--- src/rtl/cpu_run_ctrl.sv ---
// Run controller for the single-cycle MIPS core: reset hold, run FSM, cycle budget and halt detection.
// Optional PC trace buffer is built when RUN_CTRL_TRACE_EN is defined.
module cpu_run_ctrl #(
  parameter int unsigned RST_CYCLES  = 1,
  parameter int unsigned MAX_CYCLES  = 40,
  parameter int unsigned CNT_W       = 32,
  parameter int unsigned PC_W        = 32,
  parameter logic [PC_W-1:0] END_PC  = {PC_W{1'b1}},
  parameter int unsigned LOOP_CYCLES = 4,
  parameter int unsigned TRACE_DEPTH = 8,
  localparam int unsigned IDX_W      = (TRACE_DEPTH > 1) ? $clog2(TRACE_DEPTH) : 1
) (
  input  logic             clk,
  input  logic             reset,
  input  logic             restart,
  input  logic             halt_in,
  input  logic [PC_W-1:0]  pc,
  output logic             cpu_reset,
  output logic             cpu_en,
  output logic [CNT_W-1:0] cycle_count,
  output logic             done,
  output logic             halted,
  output logic             timeout,
  input  logic [IDX_W-1:0] trace_idx,
  output logic [PC_W-1:0]  trace_pc
);

  localparam int unsigned HOLD_W  = (RST_CYCLES > 1) ? $clog2(RST_CYCLES) : 1;
  localparam int unsigned SAME_W  = 32;
  localparam logic        TO_EN   = (MAX_CYCLES != 0);
  localparam logic        LOOP_EN = (LOOP_CYCLES != 0);
  localparam logic        END_EN  = (END_PC != {PC_W{1'b1}});

  typedef enum logic [1:0] {ST_HOLD, ST_RUN, ST_HALTED, ST_TIMEOUT} state_e;

  state_e             state_q, state_d;
  logic [HOLD_W-1:0]  hold_cnt_q, hold_cnt_d;
  logic [CNT_W-1:0]   cycle_q, cycle_d;
  logic [PC_W-1:0]    prev_pc_q, prev_pc_d;
  logic [SAME_W-1:0]  same_q, same_d, same_nxt;
  logic               pc_valid_q, pc_valid_d;
  logic               cpu_reset_q, cpu_reset_d;
  logic               cpu_en_q, cpu_en_d;
  logic               done_q, done_d;
  logic               halted_q, halted_d;
  logic               timeout_q, timeout_d;
  logic               same_hit, loop_hit, end_hit, halt_hit, go_hold;

  always_ff @(posedge clk) begin
    if (!reset) begin
      state_q     <= ST_HOLD;
      hold_cnt_q  <= '0;
      cycle_q     <= '0;
      prev_pc_q   <= '0;
      same_q      <= '0;
      pc_valid_q  <= 1'b0;
      cpu_reset_q <= 1'b1;
      cpu_en_q    <= 1'b0;
      done_q      <= 1'b0;
      halted_q    <= 1'b0;
      timeout_q   <= 1'b0;
    end else begin
      state_q     <= state_d;
      hold_cnt_q  <= hold_cnt_d;
      cycle_q     <= cycle_d;
      prev_pc_q   <= prev_pc_d;
      same_q      <= same_d;
      pc_valid_q  <= pc_valid_d;
      cpu_reset_q <= cpu_reset_d;
      cpu_en_q    <= cpu_en_d;
      done_q      <= done_d;
      halted_q    <= halted_d;
      timeout_q   <= timeout_d;
    end
  end

  always_comb begin
    state_d    = state_q;
    hold_cnt_d = hold_cnt_q;
    cycle_d    = cycle_q;
    prev_pc_d  = prev_pc_q;
    same_d     = same_q;
    pc_valid_d = pc_valid_q;
    done_d     = done_q;
    halted_d   = halted_q;
    timeout_d  = timeout_q;
    go_hold    = 1'b0;

    // same_nxt is the run length of the current PC minus one, including this cycle
    same_hit = pc_valid_q && (pc == prev_pc_q);
    same_nxt = '0;
    if (same_hit) begin
      same_nxt = (same_q == {SAME_W{1'b1}}) ? same_q : same_q + SAME_W'(1);
    end
    loop_hit = LOOP_EN && same_hit && (same_nxt == SAME_W'(LOOP_CYCLES - 1));
    end_hit  = END_EN && (pc == END_PC);
    halt_hit = halt_in || end_hit || loop_hit;

    case (state_q)
      ST_HOLD: begin
        hold_cnt_d = hold_cnt_q + HOLD_W'(1);
        if (hold_cnt_q == HOLD_W'(RST_CYCLES - 1)) begin
          state_d = ST_RUN;
        end
      end
      ST_RUN: begin
        if (restart) begin
          go_hold = 1'b1;
        end else begin
          cycle_d    = (cycle_q == {CNT_W{1'b1}}) ? cycle_q : cycle_q + CNT_W'(1);
          prev_pc_d  = pc;
          pc_valid_d = 1'b1;
          same_d     = same_nxt;
          if (halt_hit) begin
            state_d  = ST_HALTED;
            done_d   = 1'b1;
            halted_d = 1'b1;
          end else if (TO_EN && (cycle_q == CNT_W'(MAX_CYCLES - 1))) begin
            state_d   = ST_TIMEOUT;
            done_d    = 1'b1;
            timeout_d = 1'b1;
          end
        end
      end
      ST_HALTED, ST_TIMEOUT: begin
        go_hold = restart;
      end
      default: begin
        go_hold = 1'b1;
      end
    endcase

    if (go_hold) begin
      state_d    = ST_HOLD;
      hold_cnt_d = '0;
      cycle_d    = '0;
      same_d     = '0;
      pc_valid_d = 1'b0;
      done_d     = 1'b0;
      halted_d   = 1'b0;
      timeout_d  = 1'b0;
    end

    cpu_reset_d = (state_d == ST_HOLD);
    cpu_en_d    = (state_d == ST_RUN);
  end

  assign cpu_reset   = cpu_reset_q;
  assign cpu_en      = cpu_en_q;
  assign cycle_count = cycle_q;
  assign done        = done_q;
  assign halted      = halted_q;
  assign timeout     = timeout_q;

`ifdef RUN_CTRL_TRACE_EN
  logic [PC_W-1:0]  trace_q [TRACE_DEPTH];
  logic [IDX_W-1:0] wptr_q;
  logic [IDX_W-1:0] rd_idx;
  logic             trace_wr;

  assign trace_wr = (state_q == ST_RUN) && !restart;

  // Circular PC capture; oldest entry is overwritten once the pointer wraps
  always_ff @(posedge clk) begin
    if (!reset || go_hold) begin
      wptr_q <= '0;
      for (int i = 0; i < int'(TRACE_DEPTH); i++) begin
        trace_q[i] <= '0;
      end
    end else if (trace_wr) begin
      trace_q[wptr_q] <= pc;
      wptr_q          <= wptr_q + IDX_W'(1);
    end
  end

  assign rd_idx   = wptr_q - IDX_W'(1) - trace_idx;
  assign trace_pc = trace_q[rd_idx];
`else
  logic unused_trace_idx;

  assign unused_trace_idx = ^trace_idx;
  assign trace_pc         = '0;
`endif

endmodule

--- config.mk ---
export PLATFORM = ihp-sg13g2
export DESIGN_NAME = cpu_run_ctrl
export DESIGN_NICKNAME = d
export VERILOG_FILES = /design/src/rtl/cpu_run_ctrl.sv
export SDC_FILE = /design/constraint.sdc
export NUM_CORES = 1
export LEC_CHECK = 0
export ABC_AREA = 1
export BUFFER_PORTS_ARGS = -buffer_cell sg13g2_buf_4
export CAP_MARGIN = 20
export CORE_AREA = 20 20 165 168
export CTS_BUF_LIST = sg13g2_buf_8 sg13g2_buf_16
export DETAILED_ROUTE_END_ITERATION = 8
export DIE_AREA = 0 0 185 188
export PLACE_DENSITY_LB_ADDON = 0.08
export SYNTH_ARGS = -nofsm -noshare
export SYNTH_HDL_FRONTEND = slang
export SYNTH_SLANG_ARGS = --single-unit
--- constraint.sdc ---
create_clock -name clk -period 2.83 [get_ports clk]
set_input_delay 0.283 -clock clk [delete_from_list [all_inputs] [get_ports clk]]
set_output_delay 0.283 -clock clk [all_outputs]
set_load 0.005 [all_outputs]
==> summary by stage, run 1 <==
STA
Headroom to the max-slew limit came out at 0.908. The smallest setup slack after layout is -0.180 ns. The number of max-fanout violations in the final report is 1. Setup repair after global routing could not meet its margin everywhere. The clock skew after layout is roughly 0.0067 ns.

Of the available clock period, the critical path in the final layout requires 1.06. The final number of setup-violating endpoints is 7. At the pin with the least slew margin, the transition time is 0.230 ns.

The final number of max-transition violations is 0. Counting I/O delays and the setup requirement, the final critical path takes 3.01 ns. The top achievable clock speed is 332 MHz. The count of final hold-check violations came to 0.

Synthesis
The largest area contributor in the netlist is sg13g2_dfrbpq_1. The synthesis-stage register bit count is 105. Summing every instance area after synthesis gives 0.0108 mm^2. The area share of the leading cell type in the synthesized netlist is 0.477. The average size of a mapped cell is 14.0 um^2. Sorting the synthesized cells by area gives the leading types as sg13g2_dfrbpq_1 (48%), sg13g2_o21ai_1 (8.0%), sg13g2_a21oi_1 (7.7%).

The gate count of the mapped netlist is 767. For this run, the number of Yosys warnings is 1. The dominant register cell in the synthesized netlist is sg13g2_dfrbpq_1. Counting distinct cell types in the post-synthesis netlist gives 31.

The sequential cell area fraction in the yosys report is 0.477.

Run status
The final reports fail on fanout limit, setup timing. The flow ran to the end, but the final reports show violations.

Layout
The top cell types in the final layout, fill and taps aside, are sg13g2_buf_1 (127), sg13g2_inv_1 (107), sg13g2_tiehi (105), sg13g2_dfrbpq_1 (101), sg13g2_o21ai_1 (95). After the last flow step, the layout net total stands at 1104. In the final layout, the share of cells above drive strength 1 is 0.133. The commonest non-fill, non-tap cell in the layout is sg13g2_buf_1. The area growth from synthesis to layout is 32.4%.

The antenna diode count is 0. The post-route cell area is 0.0143 mm^2.

Pwr
The worst voltage drop across the vdd grid is 3090 uV. The static leakage is a little under 500 nW. Power spread over the standard cell area amounts to approximately 270 mW/mm^2.

CTS
Clock-pin slew was measured on the worst setup and hold paths at approximately 0.030 ns. Clock latency on the worst-skew pair, taken at its later pin, is 0.30 ns. The number of levels the H-tree was split into is 4. The TritonCTS clock tree is done. The clock net sink count is 105. For this design, the CTS-stage hold fixing added 0 buffers.

The total CTS buffers is 17. The master cell of the clock root buffer is sg13g2_buf_8. No sink is reached through more buffers than the 2 on the longest clock path.

Setup path
The end of the critical path is halted$_SDFFE_PP0P_. Across all register-to-register paths, the minimum setup slack is -0.18 ns. The largest single stage delay on the critical path is 0.19 ns. The library cell appearing most often on the critical path is sg13g2_buf_1.

In this run the worst path has a maximum fanout of 3. The depth of the worst register-to-register path is 40. The critical path class is reg2reg. The critical path starts at same_q[1]$_SDFFE_PP0P_. The arrival time of the worst setup path is 3.17 ns. STA classifies the critical path startpoint as a flop. The kind of capture point of the worst setup path is a flop. The data required time of the critical path is 2.99 ns. The endpoint of the lowest-slack register-to-register path is halted$_SDFFE_PP0P_. The startpoint of the worst register-to-register path is same_q[1]$_SDFFE_PP0P_. On the critical path, the stage with the largest delay is an instance of sg13g2_dfrbpq_2.

Global routing
The initial antenna violation count is 0. The largest net degree at the start of global routing is 17. The number of global-route vias before repair is 5784. Global routing finished with a remaining overflow of 0. Across every metal layer, demand over resource in global routing totals 0.0845.

The first global-routing pass estimated 35100 um of wire.

Drt
The routed wire length per instance is 20.2 um. The wire length on Metal2 is 12000 um. The pre-antenna-repair detailed-routing pass consisted of 4 iterations. The DRC violations left is 0.

The mean number of vias per cell is 5.27. The final layout contains routed wiring with a total length of 21700 um. The first routing iteration left 299 violations. For this block, the via count after detailed routing is 5683. Wire segments on Metal3 add up to between 9000 and 10000 um in the final route. The Metal4 routed wirelength is 673 um. The count of nets left with antenna violations once routing finished came out at 0.

Die
The initial utilization of the core area, before any placement, comes to 0.519. After floorplanning, the core was divided into 38 placement rows. The flow inserted 0 tap cells. The die is roughly 190 um wide. The core footprint is 0.0208 mm^2. The number of I/O pins is ~110. The die is 188 um tall. The area of the die is 0.0348 mm^2.

Run
The max capacitance violation total is 0.

Place
The detailed placer's ending HPWL is 17100 um. The final RePlAce weighted congestion is 0.525. The placed instances occupy a cell area of 0.0130 mm^2. The worst setup slack before clock tree synthesis is -0.131 ns. The count of buffers added on input and output ports is 72.

Worst hold path
The path class of the tightest hold or removal check is in2reg. Along the worst hold path, the cell count comes to 3. The worst hold path begins at pc[17].
==> routing by layer <==
layer	vias to the layer above	share of wire	global-route usage
Metal1	3079	-	-
Metal4	0	0.031	0.000888
Metal5	-	0	0
Metal3	111	0.42	0.128
Metal2	2493	0.55	0.218
==> per-stage QoR <==
step / total power, mW / TNS (ns) / cells / utilization / hold slack [ns]
after floorplan: 2.42 / -0.524 / 902 / - / 0.271
after global placement: 2.52 / 0 / 1002 / 0.625 / 0.287
after detailed placement: 2.54 / -0.508 / 1002 / 0.625 / 0.290
after CTS: 3.85 / -0.440 / 1075 / 0.682 / 0.139
after global routing: 3.97 / -2.71 / 1078 / 0.687 / 0.137
final: 3.83 / -0.972 / 1078 / 0.687 / 0.162
==> critical path, delay by kind of cell (launching register included) <==
| family | cells | cell delay (ns) |
|---|---|---|
| buffers and inverters | 29 | 1.83 |
| AND/OR/NAND/NOR | 9 | 0.65 |
| flip-flops | 1 | 0.19 |
| XOR/XNOR | 1 | 0.11 |
| AO/OA/AOI/OAI | 1 | 0.06 |
==> registers in the layout (all words and copies together) (netlist names) <==
| signal | cells |
|---|---|
| timeout | 1 |
| pc_valid_q | 1 |
| prev_pc_q | 32 |
| cpu_en | 1 |
| halted | 1 |
| cpu_reset | 1 |
| same_q | 32 |
| hold_cnt_q | 1 |
| done | 1 |
| state_q | 2 |
| cycle_count | 32 |
==> area by class of cell <==
type | count | area, um^2
repair buffers | 209 | 2080
flip-flops and latches | 105 | 5150
fillers | 1032 | 6490
inverters | 94 | 515
tie cells | 137 | 994
multi-input cells | 501 | 4690
clock inverters | 15 | 81.6
clock buffers | 17 | 749
==> cells in the mapped netlist (2+ instances only) <==
library cell / count
sg13g2_a21oi_1: 91
sg13g2_and2_1: 3
sg13g2_buf_1: 59
sg13g2_buf_2: 2
sg13g2_buf_4: 2
sg13g2_buf_8: 2
sg13g2_dfrbpq_1: 105
sg13g2_inv_1: 94
sg13g2_nand2_1: 71
sg13g2_nand2_2: 4
sg13g2_nand2b_1: 8
sg13g2_nand3_1: 16
sg13g2_nand3b_1: 3
sg13g2_nand4_1: 22
sg13g2_nor2_1: 76
sg13g2_nor2b_1: 22
sg13g2_nor3_1: 35
sg13g2_nor3_2: 8
sg13g2_nor4_1: 17
sg13g2_o21ai_1: 95
sg13g2_xnor2_1: 15
sg13g2_xor2_1: 8
==> power by group <==
group / internal (mW) / switching, mW
clock network: 0.861 / 0.436
registers: 2.16 / 0.0437
logic: 0.123 / 0.208
total: 3.14 / 0.688
==> how the worst min path moves through the flow <==
stage / end
floorplan: pc_valid_q$_SDFFE_PP0P_
global route: prev_pc_q[17]$_SDFFE_PN0P_
CTS: prev_pc_q[17]$_SDFFE_PN0P_
detailed placement: pc_valid_q$_SDFFE_PP0P_
global placement: pc_valid_q$_SDFFE_PP0P_
finish: prev_pc_q[17]$_SDFFE_PN0P_
==> cell families (layout without fill, tap and decap cells) <==
kind of cell | after synthesis | in the layout | share of synthesized area
AO/OA/AOI/OAI | 190 | 190 | 0.161
AND/OR/NAND/NOR | 288 | 288 | 0.233
other | 2 | 137 | 0.00135
flip-flops | 105 | 105 | 0.477
buffers and inverters | 159 | 335 | 0.0960
XOR/XNOR | 23 | 23 | 0.0310
==> repair_timing <==
item                       4_1_cts  5_1_grt
resized for setup               12       20
cloned                           0        0
pin swaps                        8       10
setup buffers                   41        8
setup endpoints to repair        7       24
Note: power is estimated with default switching activity, not from simulation.
==> run 2: changes to the inputs <==
--- a/config.mk
+++ b/config.mk
@@ -8,10 +8,10 @@
 export ABC_AREA = 1
 export BUFFER_PORTS_ARGS = -buffer_cell sg13g2_buf_4
 export CAP_MARGIN = 20
-export CORE_AREA = 20 20 165 168
+export CORE_AREA = 20 20 161 164
 export CTS_BUF_LIST = sg13g2_buf_8 sg13g2_buf_16
 export DETAILED_ROUTE_END_ITERATION = 8
-export DIE_AREA = 0 0 185 188
+export DIE_AREA = 0 0 181 184
 export PLACE_DENSITY_LB_ADDON = 0.08
 export SYNTH_ARGS = -nofsm -noshare
 export SYNTH_HDL_FRONTEND = slang
==> constraint.sdc (replaced) <==
create_clock -name clk -period 3.7 [get_ports clk]
set_input_delay 0.37 -clock clk [delete_from_list [all_inputs] [get_ports clk]]
set_output_delay 0.37 -clock clk [all_outputs]
set_load 0.005 [all_outputs]
==> run 2 against run 1 <==
  * The flow finishes with violations (fanout limit)
  * Clock power is 25% lower
  * Register-to-register slack gained 0.42 ns
  * Sequential power decreased by 24%
  * Count of clock-buffer cells in the layout stayed put
  * Total power down 24%
  * Worst hold slack gained 0.086 ns
  * Global-route usage rose by 0.16 points
  * Combinational power fell by 25%
  * Largest power group unchanged
  * Sequential share of layout area up 2.0 points
  * Utilization decreased by 0.11 points
==> summary by stage, run 2 (synthesis results as in run 1) <==
Run status
The flow ran to the end, but the final reports show violations. The checks that failed: fanout limit.

STA
The tightest hold path in the finished design has a slack of 0.248 ns. Setup violations remaining at the end of the flow were counted as 0. Dividing the final minimum period by the clock period gives 0.936. The final number of max-transition violations was 0. At the pin with the least slew margin, the transition time is around 0.30 ns. The number of max-fanout violations in the final report was 1. The routed design could run at a clock period as short as 3.46 ns.

Across the routed clock network, the largest skew measured is between 0.003 and 0.004 ns. Static timing analysis puts the maximum clock frequency at 289 MHz. The worst path meets setup with 0.236 ns of slack. The count of final hold-check violations is 0. The worst pin sits at a relative slew slack of 0.882.

Layout
Once layout is complete, the utilization of the core stands at 0.686. Relative to the synthesized area, the layout overhead comes to 25.3%. Once layout is complete, the cells apart from fillers number 991. The share of layout cells above drive strength 1 is 0.110. The number of antenna diodes in the final layout is 0.

Leaving out fill and tap cells, the most frequent cells in the layout are sg13g2_dfrbpq_1 (105), sg13g2_tiehi (105), sg13g2_inv_1 (101), sg13g2_o21ai_1 (95), sg13g2_a21oi_1 (91). The layout has 969 filler cells. The net count of the finished layout is 1025.

Run
The max capacitance violation total is 0.

Pwr
Dividing total power by cell area gives a power density of 216 mW/mm^2. The worst-case IR drop observed on VDD is 6440 uV. Power comes to 2.91 mW. In this run the static leakage power is between 400 and 500 nW.

Global routing
The largest net degree at the start of global routing is 17. The overall fraction of global-route tracks in use is 0.0861. For this run the aggregate overflow at the end of global routing stands at 0. The first global-routing pass estimated ~33000 um of wire. The number of global-route vias before repair is 5374. The initial antenna violation count is 0.

Setup path
The arrival time of the worst setup path is 3.62 ns. The worst setup path is of the reg2reg kind. The total buffers and inverters traversed by the critical path is 3. The data required time of the critical path is 3.86 ns.

The startpoint kind of the worst setup timing path is a flop. STA classifies the critical path endpoint as a flop. The slowest stage of the critical path is the sg13g2_dfrbpq_1 cell. Of all nets on the critical path, the largest fanout is 8.

On the worst path, the slowest cell contributes a delay of 0.24 ns. The library cell appearing most often on the critical path is sg13g2_nor3_2. The family with the most delay on the worst path is simple AND/OR/NAND/NOR gates.

Drt
The Metal3 layer wire length in the routed design is 8650 um. The Metal4 routed wirelength is just under 800 um. The initial DRC count is 267.

The count of TritonRoute iterations in the first routing pass is 4. For this block, wires on Metal2 add up to around 12000 um. The sum of routed wire length over all layers is about 21000 um. Dividing the detail-routed wire length by the instance count gives 21.4 um. The total via count in the routed design is 5448.

For this run, design rule violations remaining after detail routing come to 0. In the routed layout, each cell is associated on average with a via count of 5.50. The number of nets with antenna violations after routing is 0.

Place
Detailed placement ended at an HPWL of around 17000 um. In this run, placement finished with an instance count of 957. The final RePlAce weighted congestion is about 0.54. The number of input and output port buffers inserted is 72. The worst setup slack before clock tree synthesis is 0.319 ns.

Die
The die covers 0.0333 mm^2. The number of placement rows is 37. The flow inserted 0 tap cells. From left edge to right edge, the die measures between 150 and 200 um. In this run the count of I/O pins placed on the die edge is 108. The initial standard-cell utilization of the core is 0.548. Measured along the y axis, the die boundary spans 184 um. In this run the standard cell core region covers between 0.015 and 0.02 mm^2.

Worst hold path
The path category of the worst min-delay check is in2reg.

CTS
The master cell of the clock root buffer is sg13g2_buf_8. At the later pin of the worst-skew pair, clock insertion delay measures 0.29 ns. The TritonCTS clock tree is done.

In this run the deepest clock path goes through 2 buffers. TritonCTS created 17 clock buffers. The clock net in this run drives a total of ~110 sinks. The clock tree synthesis step divided the H-tree into 4 levels. The post-cts hold buffer count is 0. Clock-pin slew was measured on the worst setup and hold paths at 0.03 ns.
[run 2: changes by cell type in the layout (fill, tap and decap cells not counted), moves of 2 or more]
cell	previous run	this run
sg13g2_nand2_1	64	71
sg13g2_nand2_2	11	4
sg13g2_inv_2	2	0
sg13g2_a21oi_2	9	1
sg13g2_dfrbpq_2	4	0
sg13g2_a21oi_1	83	91
sg13g2_buf_2	8	5
sg13g2_nor2_2	7	1
sg13g2_buf_1	127	53
sg13g2_dfrbpq_1	101	105
sg13g2_nor2_1	69	75
sg13g2_inv_1	107	101
[run 2: layer usage]
metal	track usage	part of all wire
Metal4	0.000686	0.036
Metal5	0	0
Metal2	0.233	0.56
Metal3	0.124	0.41
[run 2: worst min-delay path, cell delays in order]
cell and delay (ns):
sg13g2_buf_4 0.06, sg13g2_inv_1 0.03, sg13g2_a21oi_1 0.05
[run 2: layout make-up]
| class | instances | area [um^2] | area share |
|---|---|---|---|
| Clock inverter | 7 | 38.1 | 0.00282 |
| Multi-Input combinational cell | 501 | 4580 | 0.340 |
| Clock buffer | 17 | 749 | 0.0555 |
| Sequential cell | 105 | 5140 | 0.381 |
| Timing Repair Buffer | 130 | 1480 | 0.109 |
| Inverter | 94 | 512 | 0.0379 |
| Tie cell | 137 | 994 | 0.0737 |
[run 2: final timing paths]
path | startpoint | to | slack [ns] | depth (start not counted)
max | same_q[0]$_SDFFE_PP0P_ | cpu_reset$_SDFF_PN1_ | 0.24 | 25
max reg2reg | same_q[0]$_SDFFE_PP0P_ | cpu_reset$_SDFF_PN1_ | 0.24 | 25
min reg2reg | pc_valid_q$_SDFFE_PP0P_ | pc_valid_q$_SDFFE_PP0P_ | 0.30 | 2
min | pc[17] | prev_pc_q[17]$_SDFFE_PN0P_ | 0.25 | 3
[run 2: report_power, final]
| group | total (mW) | switching, mW | internal (mW) |
|---|---|---|---|
| Combinational | 0.248 | 0.157 | 0.0914 |
| Clock | 0.981 | 0.329 | 0.652 |
| Sequential | 1.68 | 0.0343 | 1.65 |
[run 2: per-stage QoR]
stage	setup TNS, ns	instance area [um^2]
3_5_place_dp	0	12600
6_report	0	13500
4_1_cts	0	13400
2_1_floorplan	0	11800
5_1_grt	-0.175	13500
3_3_place_gp	0	12600
[run 2: repair_timing]
action,4_1_cts,5_1_grt
endpoints found under the setup margin,0,6
setup buffers,0,10
resized for setup,0,4
